===== config.mk =====
export PLATFORM = asap7
export DESIGN_NAME = mem_port_arbiter
export DESIGN_NICKNAME = d
export VERILOG_FILES = /design/src/rtl/mem_port_arbiter.sv
export SDC_FILE = /design/constraint.sdc
export NUM_CORES = 1
export LEC_CHECK = 0
export BUFFER_PORTS_ARGS = -buffer_cell BUFx4_ASAP7_75t_R
export CAP_MARGIN = 30
export CORE_UTILIZATION = 31
export CORNER = TC
export CTS_CLUSTER_DIAMETER = 10
export CTS_CLUSTER_SIZE = 16
export DETAILED_ROUTE_END_ITERATION = 8
export GPL_ROUTABILITY_DRIVEN = 0
export PLACE_DENSITY = 0.94
export SLEW_MARGIN = 20
export SYNTH_ARGS = -nofsm -noshare
export SYNTH_HDL_FRONTEND = slang
export SYNTH_SLANG_ARGS = --single-unit

===== constraint.sdc =====
# times in ps, capacitances in fF
create_clock -name clk -period 280 [get_ports clk]
set_input_delay 42 -clock clk [delete_from_list [all_inputs] [get_ports clk]]
set_output_delay 42 -clock clk [all_outputs]
set_load 3 [all_outputs]

===== src/rtl/mem_port_arbiter.sv =====
// mem_port_arbiter: shares one single-ported memory between fetch (if_*) and the LSU (ls_*)
// Ports: clk/reset; if_req/if_addr -> if_gnt/if_rvalid/if_rdata;
//        ls_req/ls_we/ls_addr/ls_wdata/ls_be -> ls_gnt/ls_rvalid/ls_rdata;
//        mem_en/mem_we/mem_addr/mem_wdata/mem_be -> memory, mem_rdata <- memory; busy = read in flight.
// Optional ARB_STATS_EN adds if_grant_cnt, ls_grant_cnt and stall_cnt outputs.
module mem_port_arbiter #(
  parameter int ADDR_W         = 32,
  parameter int DATA_W         = 32,
  parameter int READ_LATENCY   = 1,
  parameter int MAX_LSU_STREAK = 4
) (
  input  logic                clk,
  input  logic                reset,
  input  logic                if_req,
  input  logic [ADDR_W-1:0]   if_addr,
  output logic                if_gnt,
  output logic                if_rvalid,
  output logic [DATA_W-1:0]   if_rdata,
  input  logic                ls_req,
  input  logic                ls_we,
  input  logic [ADDR_W-1:0]   ls_addr,
  input  logic [DATA_W-1:0]   ls_wdata,
  input  logic [DATA_W/8-1:0] ls_be,
  output logic                ls_gnt,
  output logic                ls_rvalid,
  output logic [DATA_W-1:0]   ls_rdata,
  output logic                mem_en,
  output logic                mem_we,
  output logic [ADDR_W-1:0]   mem_addr,
  output logic [DATA_W-1:0]   mem_wdata,
  output logic [DATA_W/8-1:0] mem_be,
  input  logic [DATA_W-1:0]   mem_rdata,
  output logic                busy
`ifdef ARB_STATS_EN
  ,
  output logic [31:0]         if_grant_cnt,
  output logic [31:0]         ls_grant_cnt,
  output logic [31:0]         stall_cnt
`endif
);
  typedef enum logic {IDLE, WAIT} state_e;
  state_e state_q, state_d;
  logic [2:0] cnt_q, cnt_d;
  logic [3:0] streak_q, streak_d;
  logic src_q, src_d;
  logic resp, arb, ls_win, if_win, rd_gnt;
  always_comb begin
    resp     = state_q == WAIT && cnt_q == 3'd0;
    arb      = !reset && (state_q == IDLE || resp);
    // fetch overrides LSU only once the LSU has used up its streak allowance
    ls_win   = arb && ls_req && !(if_req && streak_q == 4'(MAX_LSU_STREAK));
    if_win   = arb && if_req && !ls_win;
    rd_gnt   = if_win || (ls_win && !ls_we);
    state_d  = (rd_gnt || (state_q == WAIT && cnt_q != 3'd0)) ? WAIT : IDLE;
    cnt_d    = rd_gnt ? 3'(READ_LATENCY - 1) : (cnt_q != 3'd0 ? cnt_q - 3'd1 : 3'd0);
    src_d    = rd_gnt ? ls_win : src_q;
    streak_d = (!if_req || if_win) ? 4'd0 :
               (ls_win && streak_q != 4'(MAX_LSU_STREAK)) ? streak_q + 4'd1 : streak_q;
  end
  always_ff @(posedge clk) begin
    if (reset) begin
      state_q  <= IDLE;
      cnt_q    <= 3'd0;
      streak_q <= 4'd0;
      src_q    <= 1'b0;
    end else begin
      state_q  <= state_d;
      cnt_q    <= cnt_d;
      streak_q <= streak_d;
      src_q    <= src_d;
    end
  end
  assign if_gnt    = if_win;
  assign ls_gnt    = ls_win;
  assign mem_en    = if_win || ls_win;
  assign mem_we    = ls_win && ls_we;
  assign mem_addr  = ls_win ? ls_addr : if_win ? if_addr : '0;
  assign mem_wdata = ls_win ? ls_wdata : '0;
  assign mem_be    = ls_win ? ls_be : if_win ? '1 : '0;
  assign if_rvalid = !reset && resp && !src_q;
  assign ls_rvalid = !reset && resp && src_q;
  assign if_rdata  = reset ? '0 : mem_rdata;
  assign ls_rdata  = reset ? '0 : mem_rdata;
  assign busy      = !reset && state_q == WAIT;
`ifdef ARB_STATS_EN
  always_ff @(posedge clk) begin
    if (reset) begin
      if_grant_cnt <= '0;
      ls_grant_cnt <= '0;
      stall_cnt    <= '0;
    end else begin
      if_grant_cnt <= if_grant_cnt + 32'(if_win);
      ls_grant_cnt <= ls_grant_cnt + 32'(ls_win);
      stall_cnt    <= stall_cnt + 32'(if_req && !if_win);
    end
  end
`endif
endmodule

[After elaboration in Yosys (flattened, before gate mapping)]
Cells that the tools add are included.
W data, S select, Z words.
Storage, ports and cells
  register bits after elaboration: 9
  input port bits: 137
  output and inout port bits: 139
Operators by class
  add/subtract/negate cells: 2
  equal/unequal tests: 2
  mux-type cells: 7
  bitwise logic cells: 2
  reductions and logical operators: 30
Operator list (count)
  $mux W32: 4
  $logic_and A1 B1 Y1: 15
  $mux W4: 2
  $logic_not A1 Y1: 6
  $logic_or A1 B1 Y1: 5
  $add A4 B1 Y4 const B: 1
  $eq A4 B3 Y1 const B: 1
  $ne A4 B3 Y1 const B: 1
  $logic_not A3 Y1: 1
  $reduce_bool A3 Y1: 1
  $reduce_or A3 Y1: 1
  $sub A3 B1 Y3 const B: 1
  $not A1 Y1: 2
  $reduce_or A2 Y1: 1
  $mux W1: 1

[Longest topological paths before layout]
Gate-level depths: netlist of the first run.
  depth after elaboration: 11
  gate-level depth with buffers: 6
  mapped depth without buffers: 4

[Least setup slack after synthesis of the first run]
Ideal clock, no wire load.
  kind: register -> output
  start: reg cnt_q[2]
  end: out mem_addr[10]
  arrival time: 237.1 ps
  slack: 0.9 ps
  cell stages (with the launch flop): 7
  buffers on the path: 2
  cells stage by stage: DFFHQNx1 AO31x2 AND2x4 OA211x2 BUFx6f BUFx6f AO32x1
On the way
  word-level cells in the longest chain between the ends: 10
Ends and longest elaborated chain
  from (decl): RTL line 43  | logic [2:0] cnt_q, cnt_d;
  from (signal assigned): RTL line 68  | cnt_q <= cnt_d;
  $logic_not A3 Y1 *: RTL line 48  | resp = state_q == WAIT && cnt_q == 3'd0;
  $logic_and A1 B1 Y1 *: RTL line 48
  $logic_or A1 B1 Y1 *: RTL line 49  | arb = !reset && (state_q == IDLE || resp);
  $logic_and A1 B1 Y1 *: RTL line 49
  $logic_and A1 B1 Y1 (2 in series): RTL line 51  | ls_win = arb && ls_req && !(if_req && streak_q == 4'(MAX_LSU_STREAK));
  $logic_not A1 Y1: RTL line 52  | if_win = arb && if_req && !ls_win;
  $logic_and A1 B1 Y1: RTL line 52
  $mux W32: RTL line 77  | assign mem_addr = ls_win ? ls_addr : if_win ? if_addr : '0;
  $mux W32 *: RTL line 77
  to (decl): RTL line 29  | output logic [ADDR_W-1:0] mem_addr,
Every way passes the cells marked *; elsewhere a longest branch is shown, timed or not.

[Final worst setup path of the first run]
  start: reg state_q
  end: out mem_addr[2]
On the way
  word-level cells in the longest chain between the ends: 9
Ends and longest elaborated chain
  from (decl): RTL line 42  | state_e state_q, state_d;
  from (signal assigned): RTL line 67  | state_q <= state_d;
  $logic_and A1 B1 Y1 / $not A1 Y1 (equally long branches): RTL line 48, 49
  $logic_or A1 B1 Y1 *: RTL line 49
  $logic_and A1 B1 Y1 *: RTL line 49
  $logic_and A1 B1 Y1 (2 in series): RTL line 51
  $logic_not A1 Y1: RTL line 52
  $logic_and A1 B1 Y1: RTL line 52
  $mux W32: RTL line 77
  $mux W32 *: RTL line 77
Marked as above.

==> impl_metrics.env, run 1 <==
export IMPL_layout_nets=619
export IMPL_first_iter_violations=111
export IMPL_layout_drive_gt1_share_pct=78.2
export IMPL_rows=30
export IMPL_relSlewSlack_pct=73.8
export IMPL_crit_type="reg -> out"
export IMPL_ys_ff_latch=9
export IMPL_setup_viol=72
export IMPL_synthToLayoutAreaGrowth_pct=165
export IMPL_dp_hpwl_um=1050
export IMPL_clock_path_buffers=2
export IMPL_synth_area_leaders="AO32x1 (17%), BUFx2 (17%), AND3x1 (15%), AND2x2 (14%), DFFHQNx1 (12%)"
export IMPL_rsz0062_at_grt="yes"
export IMPL_status="complete, but fails checks"
export IMPL_p_total_uw=298
export IMPL_route_m4_wl_um=210
export IMPL_synth_top_area_share_pct=17.3
export IMPL_startpoint_type="flop"
export IMPL_vdd_drop_max_mv=2.12
export IMPL_ys_flop_type="DFFHQNx1"
export IMPL_dr_wl_m3_um=744
export IMPL_num_vias=3799
export IMPL_n_antenna_cell=0
export IMPL_core_sq_um=67.4
export IMPL_fin_skew_ps=2.77
export IMPL_whs_ps=19.3
export IMPL_setup_worst_path_end_class="output port"
export IMPL_syn_avg_cell_area_sq_um=0.101
export IMPL_firstDrtPassIters=4
export IMPL_io_pins=276
export IMPL_grt_pass1_vias=3595
export IMPL_synth_area_sq_um=21.6
export IMPL_violations="negative setup slack"
export IMPL_yosysSeqAreaShare_pct=12.1
export IMPL_fmax_ghz=3.12
export IMPL_cts_clk_slew_worst_paths_ps=20
export IMPL_cap_violations=0
export IMPL_post_drt_wl_per_cell_um=2.87
export IMPL_arrival_ps=279
export IMPL_wl_m2_um=430
export IMPL_grt_overflow=0
export IMPL_vias_per_cell=7.02
export IMPL_design_area_sq_um=57.4
export IMPL_crit_path_max_fanout=21
export IMPL_ant_nets=0
export IMPL_dpl_instance_area_sq_um=49.1
export IMPL_yosysWarningCount=1
export IMPL_drc=0
export IMPL_start_util_pct=32.1
export IMPL_required_ps=238
export IMPL_syn_nets=351
export IMPL_async_flop_share_pct=0
export IMPL_synth_most_common_cell="BUFx2"
export IMPL_p_leak_nw=72.9
export IMPL_tightest_slew_ps=83.7
export IMPL_cts_tree="done"
export IMPL_cts_sinks=9
export IMPL_hp_class="in -> reg"
export IMPL_portBuffers=275
export IMPL_grt_max_degree=41
export IMPL_synth_cells=214
export IMPL_yosysTopAreaCell="AO32x1"
export IMPL_cts_buffers_inserted=3
export IMPL_die_h_um=10.4
export IMPL_synth_cell_types=23
export IMPL_synth_common_cells="BUFx2 (50), AND3x1 (38), AND2x2 (35)"
export IMPL_root_buffer="BUFx2"
export IMPL_final_min_clock_period_ps=321
export IMPL_slew_viol_final=0
export IMPL_grt_pass1_wl_um=2140
export IMPL_htreeDepth=1
export IMPL_setup_slack_ps=-40.9
export IMPL_hold_violations=0
export IMPL_power_density_nw_per_um2=5200
export IMPL_die_w_um=10.4
export IMPL_dieArea_sq_um=107
export IMPL_cts_hold_buf=0
export IMPL_fillerInstances=230
export IMPL_fin_crit_sh_pct=115
export IMPL_clk_latency_ps=40
export IMPL_grt_usage_pct=16.1
export IMPL_wirelength_um=1550
[cell usage in the layout (no fill, tap or decap), drive strengths merged, types with 4 or more instances in the layout]
| cell | instances |
|---|---|
| AO21 | 5 |
| NAND2 | 4 |
| DFFHQN | 9 |
| AO32 | 32 |
| AND2 | 36 |
| AND3 | 38 |
| NOR2 | 6 |
| INV | 9 |
| OA211 | 4 |
| BUF | 320 |
[sequential cells by signal (all words and copies together), names as in the netlist]
register and count:
cnt_q 3, src_q 1, state_q 1, streak_q 4
[critical path, cell delays in order, from the launching register on]
cell and delay (ps):
DFFHQNx1 59, AO31x2 28, AND2x4 20, OA211x2 40, BUFx6f 27, AO32x1 39, BUFx6f 22
[cell type report]
class	instances	area (sq um)	area share [%]
Tap cell	60	1.75	3.05
Multi-Input combinational cell	143	15.4	26.8
Sequential cell	9	2.62	4.57
Timing Repair Buffer	316	36.8	64.2
Inverter	9	0.394	0.686
Clock buffer	4	0.423	0.737
[worst paths after layout]
path               start           to  slack (ps)  depth (start not counted)
max              state_q  mem_addr[2]         -41                          6
min reg2reg        src_q        src_q          75                          2
min                reset      state_q          19                          2
max reg2reg  streak_q[1]  streak_q[0]           4                          7
[power by group]
part	internal [mW]	switching (mW)	total, mW
clock network	0.0258	0.0155	0.0413
logic	0.134	0.0839	0.218
registers	0.0385	0.000406	0.0389
[stage by stage]
step / utilization (%) / setup WS (ps) / TNS [ps] / instances
3_3_place_gp: 72.9 / 7.31 / 0 / 514
5_1_grt: 85.2 / -45.2 / -2607 / 541
3_5_place_dp: 72.9 / 2.90 / 0 / 514
4_1_cts: 83.6 / -33.3 / -1705 / 540
2_1_floorplan: - / 0.856 / 0 / 214
6_report: 85.2 / -40.9 / -2301 / 541
[timing repair]
item | 4_1_cts | 5_1_grt
cloned | 11 | 1
setup buffers | 11 | 3
pin swaps | 33 | 13
endpoints found under the setup margin | 72 | 72
gates resized for setup | 172 | 17
[metal layers]
metal	vias to the layer above	part of all wire, %	GRT usage [%]
M1	1291	-	-
M2	1856	28	28.7
M3	452	48	32.5
M4	200	14	8.07
M5	0	11	9.40
M6	0	0	0
M7	-	0	0
[logic make-up (layout without fill, tap and decap cells)]
family | after synthesis | in the layout | share of synthesized area, %
AND/OR/NAND/NOR | 90 | 90 | 37.1
XOR/XNOR | 2 | 2 | 1.48
flip-flops | 9 | 9 | 12.1
AO/OA/AOI/OAI | 50 | 51 | 27.4
buffers and inverters | 63 | 329 | 21.9
No activity file was read; power rests on OpenSTA's default activity.
==> inputs of run 2 (changes only) <==
Settings changed: PLACE_DENSITY 0.94 to 0.83, SKIP_LAST_GASP set to 1.
==> impl_metrics.env, run 2 (same netlist as run 1, synthesis figures left out) <==
export IMPL_crit_path_max_fanout=19
export IMPL_grt_usage_pct=12.9
export IMPL_dieArea_sq_um=107
export IMPL_die_h_um=10.4
export IMPL_switching_share_pct=33.7
export IMPL_vias_per_cell=6.38
export IMPL_reg_largest_list="streak_q: 4 flops, cnt_q: 3 flops"
export IMPL_required_ps=238
export IMPL_multiInputGateArea_sq_um=14.4
export IMPL_dpl_instance_area_sq_um=49.2
export IMPL_root_buffer="BUFx2"
export IMPL_max_stage_delay_ps=57
export IMPL_hold_violations=0
export IMPL_largest_reg_flops=4
export IMPL_die_w_um=10.4
export IMPL_combPwrFrac_pct=74.3
export IMPL_clk_latency_ps=39
export IMPL_final_common_cell="BUFx4"
export IMPL_rows=30
export IMPL_dpl_cell_count=516
export IMPL_wl_m2_um=346
export IMPL_setup_worst_path_end_class="output port"
export IMPL_fillerInstances=358
export IMPL_hp_start="reset"
export IMPL_htreeDepth=1
export IMPL_first_iter_violations=126
export IMPL_switchingPower_uw=87.8
export IMPL_p_seq_share_pct=15.0
export IMPL_num_vias=3388
export IMPL_dr_wl_m3_um=517
export IMPL_p_int_uw=172
export IMPL_grt_pass1_wl_um=1770
export IMPL_grt_max_degree=41
export IMPL_rsz0062_at_grt="yes"
export IMPL_r2r_start="streak_q[3]"
export IMPL_startpoint_type="flop"
export IMPL_post_drt_wl_per_cell_um=2.26
export IMPL_ant_nets=0
export IMPL_grt_pass1_vias=3271
export IMPL_cts_sinks=9
export IMPL_crit_type="reg -> out"
export IMPL_violations="negative setup slack"
export IMPL_cts_buffers_inserted=3
export IMPL_setup_slack_ps=-35.3
export IMPL_n_antenna_cell=0
export IMPL_p_leak_nw=62.4
export IMPL_layout_common_cells="BUFx4 (263), AND3x1 (37), AND2x2 (34)"
export IMPL_tightest_slew_ps=81.8
export IMPL_crit_start="state_q"
export IMPL_cts_tree="done"
export IMPL_final_util_pct=77.8
export IMPL_drc=0
export IMPL_fmax_ghz=3.17
export IMPL_fin_crit_sh_pct=113
export IMPL_io_pins=276
export IMPL_layout_drive_gt1_share_pct=76.4
export IMPL_slowest_stage="DFFHQNx1"
export IMPL_setup_viol=72
export IMPL_fin_skew_ps=2.33
export IMPL_seqCellArea_sq_um=2.62
export IMPL_synthToLayoutAreaGrowth_pct=142
export IMPL_p_total_uw=260
export IMPL_power_clock_fraction_pct=10.7
export IMPL_cts_clk_slew_worst_paths_ps=19
export IMPL_slew_viol_final=0
export IMPL_clock_path_buffers=2
export IMPL_portBuffers=275
export IMPL_relSlewSlack_pct=74.4
export IMPL_firstDrtPassIters=4
export IMPL_status="complete, but fails checks"
export IMPL_start_util_pct=32.1
export IMPL_vdd_drop_max_mv=1.72
export IMPL_wirelength_um=1200
export IMPL_core_sq_um=67.4
export IMPL_power_density_nw_per_um2=4970
export IMPL_design_area_sq_um=52.4
export IMPL_final_cells=531
export IMPL_grt_overflow=0
export IMPL_final_min_clock_period_ps=315
export IMPL_hp_class="in -> reg"
export IMPL_pre_cts_ws_ps=9.84
export IMPL_arrival_ps=273
export IMPL_cts_hold_buf=0
export IMPL_dp_hpwl_um=1030
export IMPL_regMostFlops="streak_q"
export IMPL_path_cells="AO31x2 > AND2x4 > OA211x2 > BUFx6f > AO32x1 > BUFx4"
export IMPL_layout_nets=609
export IMPL_route_m4_wl_um=173
export IMPL_cap_violations=0
==> run 2: cell types whose count changed in the layout (fill, tap and decap cells not counted), moves of 6 or more <==
cell	delta
BUFx6f	-65
BUFx4	+58
AND3x1	+6
AND3x4	-6
==> run 2: final cells by class <==
| class | instances | share of cell area, % |
|---|---|---|
| Clock buffer | 4 | 0.557 |
| Inverter | 9 | 0.751 |
| Multi-Input combinational cell | 142 | 27.6 |
| Sequential cell | 9 | 5.01 |
| Tap cell | 60 | 3.34 |
| Timing Repair Buffer | 307 | 62.8 |
==> run 2: path summary, 6_finish.rpt <==
path | end | slack [ps] | depth (start not counted)
setup / recovery | mem_addr[19] | -35 | 6
hold / removal | state_q | 18 | 2
setup reg to reg | cnt_q[2] | 49 | 5
hold reg to reg | src_q | 74 | 2
==> run 2: what timing repair did <==
action | 4_1_cts | 5_1_grt
endpoints found under the setup margin | 72 | 72
setup buffers | 5 | 1
gates resized for setup | 40 | 5
pin swaps | 5 | 0
cloned | 3 | 2
==> run 2: critical path: cells and delay by family (launching register included) <==
kind,cells,cell delay (ps)
buf+inv,2,55
compound gates,3,100
simple gates,1,19
flops,1,57
==> run 2: power groups by stage <==
stage / logic (mW) / clock network, mW / registers, mW
after floorplan: 0.0794 / 0 / 0.0405
after global placement: 0.180 / 0 / 0.0404
after global routing: 0.199 / 0.0298 / 0.0389
after detailed placement: 0.181 / 0 / 0.0404
after CTS: 0.192 / 0.0281 / 0.0390
final: 0.193 / 0.0278 / 0.0390
==> run 2: stage by stage <==
step	TNS (ps)	hold slack [ps]
2_1_floorplan	0	36.7
3_3_place_gp	0	62.6
3_5_place_dp	0	62.4
4_1_cts	-2059	17.9
5_1_grt	-2600	16.7
6_report	-2148	18.4
==> run 2: routing by layer <==
| layer | vias up | GRT usage (%) | part of all wire [%] |
|---|---|---|---|
| M1 | 1268 | - | - |
| M7 | - | 0 | 0 |
| M2 | 1543 | 23.3 | 29 |
| M6 | 0 | 0 | 0 |
| M3 | 381 | 23.7 | 43 |
| M4 | 196 | 7.81 | 14 |
| M5 | 0 | 8.78 | 13 |
==> inputs of run 3 (changes only) <==
Settings changed: PLACE_DENSITY 0.83 to not set, PLACE_DENSITY_LB_ADDON set to 0.25.
==> impl_metrics.env, run 3 (same netlist as run 1, synthesis figures left out) <==
export IMPL_status="complete, but fails checks"
export IMPL_violations="negative setup slack"
export IMPL_n_antenna_cell=0
export IMPL_grt_pass1_wl_um=1980
export IMPL_synthToLayoutAreaGrowth_pct=158
export IMPL_dp_hpwl_um=988
export IMPL_rsz0062_at_grt="yes"
export IMPL_die_h_um=10.4
export IMPL_rows=30
export IMPL_htreeDepth=1
export IMPL_cts_tree="done"
export IMPL_hp_class="in -> reg"
export IMPL_regMostFlops="streak_q"
export IMPL_grt_overflow=0
export IMPL_hold_violations=0
export IMPL_vdd_drop_max_mv=2.06
export IMPL_ant_nets=0
export IMPL_num_vias=3634
export IMPL_post_drt_wl_per_cell_um=2.61
export IMPL_arrival_ps=278
export IMPL_grt_usage_pct=14.7
export IMPL_tightest_slew_ps=80.6
export IMPL_setup_viol=72
export IMPL_fin_crit_sh_pct=114
export IMPL_fmax_ghz=3.13
export IMPL_power_density_nw_per_um2=4950
export IMPL_io_pins=276
export IMPL_clk_latency_ps=40
export IMPL_grt_pass1_vias=3529
export IMPL_p_seq_share_pct=14.1
export IMPL_switching_share_pct=34.3
export IMPL_p_int_uw=182
export IMPL_clock_path_buffers=2
export IMPL_final_util_pct=83.0
export IMPL_first_iter_violations=151
export IMPL_combPwrFrac_pct=75.5
export IMPL_final_common_cell="BUFx4"
export IMPL_start_util_pct=32.1
export IMPL_fillerInstances=278
export IMPL_whs_ps=32.5
export IMPL_layout_drive_gt1_share_pct=77.3
export IMPL_vias_per_cell=6.72
export IMPL_p_leak_nw=71.3
export IMPL_fin_skew_ps=2.20
export IMPL_startpoint_type="flop"
export IMPL_layout_common_cells="BUFx4 (208), BUFx6f (82), AND3x1 (35)"
export IMPL_largest_reg_flops=4
export IMPL_tns_ps=-2270
export IMPL_power_clock_fraction_pct=10.4
export IMPL_final_cells=541
export IMPL_cts_sinks=9
export IMPL_slew_viol_final=0
export IMPL_cts_clk_slew_worst_paths_ps=20
export IMPL_grt_max_degree=68
export IMPL_reg2reg_slack_ps=22
export IMPL_cap_violations=0
export IMPL_crit_type="reg -> out"
export IMPL_portBuffers=275
export IMPL_relSlewSlack_pct=74.8
export IMPL_cts_buffers_inserted=3
export IMPL_dieArea_sq_um=107
export IMPL_setup_slack_ps=-39.9
export IMPL_root_buffer="BUFx2"
export IMPL_die_w_um=10.4
export IMPL_reg_largest_list="streak_q: 4 flops, cnt_q: 3 flops"
export IMPL_switchingPower_uw=95.0
export IMPL_cts_hold_buf=0
export IMPL_final_min_clock_period_ps=320
export IMPL_core_sq_um=67.4
export IMPL_wirelength_um=1410
export IMPL_crit_path_max_fanout=5
export IMPL_dpl_cell_count=513
export IMPL_layout_nets=619
export IMPL_required_ps=238
export IMPL_drc=0
export IMPL_setup_worst_path_end_class="output port"
export IMPL_firstDrtPassIters=4
-- run 3: through the flow --
step                cell area [sq um]  setup WS [ps]  total power [mW]
global route                     55.9          -44.6             0.284
finish                           55.9          -39.9             0.277
global placement                 49.0           6.33             0.219
floorplan                        21.6          0.856             0.120
CTS                              54.7          -35.2             0.271
detailed placement               49.0           4.01             0.220
-- run 3: layout make-up --
class / count / area, sq um / share of cell area (%)
clock buffer: 4 / 0.292 / 0.521
inverter: 9 / 0.394 / 0.704
multi-input combinational: 144 / 15.0 / 26.9
sequential: 9 / 2.62 / 4.69
tap: 60 / 1.75 / 3.13
timing repair buffer: 315 / 35.9 / 64.1
-- run 3: layer usage --
metal  global-route usage (%)  wire, um  vias to the layer above
M2                       26.8       392                     1710
M1                          -         -                     1294
M4                       10.0       240                      186
M6                      0.359         3                        2
M3                       26.5       609                      438
M7                          0         0                        -
M5                       9.17       167                        4
-- run 3: power by group through the flow --
stage | clock network [mW] | registers [mW] | logic, mW
floorplan | 0 | 0.0405 | 0.0794
global placement | 0 | 0.0403 | 0.179
detailed placement | 0 | 0.0403 | 0.180
CTS | 0.0284 | 0.0390 | 0.203
global route | 0.0306 | 0.0389 | 0.214
finish | 0.0288 | 0.0389 | 0.209
-- run 3: what timing repair did --
action | 4_1_cts | 5_1_grt
setup buffers | 4 | 3
endpoints found under the setup margin | 72 | 72
gates resized for setup | 151 | 20
pin swaps | 34 | 10
gates cloned | 16 | 1
-- run 3: final timing paths --
kind / depth (start not counted) / endpoint / startpoint
max: 5 / mem_addr[9] / streak_q[1]
min: 3 / state_q / reset
max reg2reg: 6 / cnt_q[2] / streak_q[1]
min reg2reg: 2 / src_q / src_q
-- run 3: critical path, cell delays in order (launching register included) --
cell and delay [ps]:
DFFHQNx1 67, AND5x1 49, OA211x2 44, BUFx3 27
AO32x1 29, BUFx6f 20
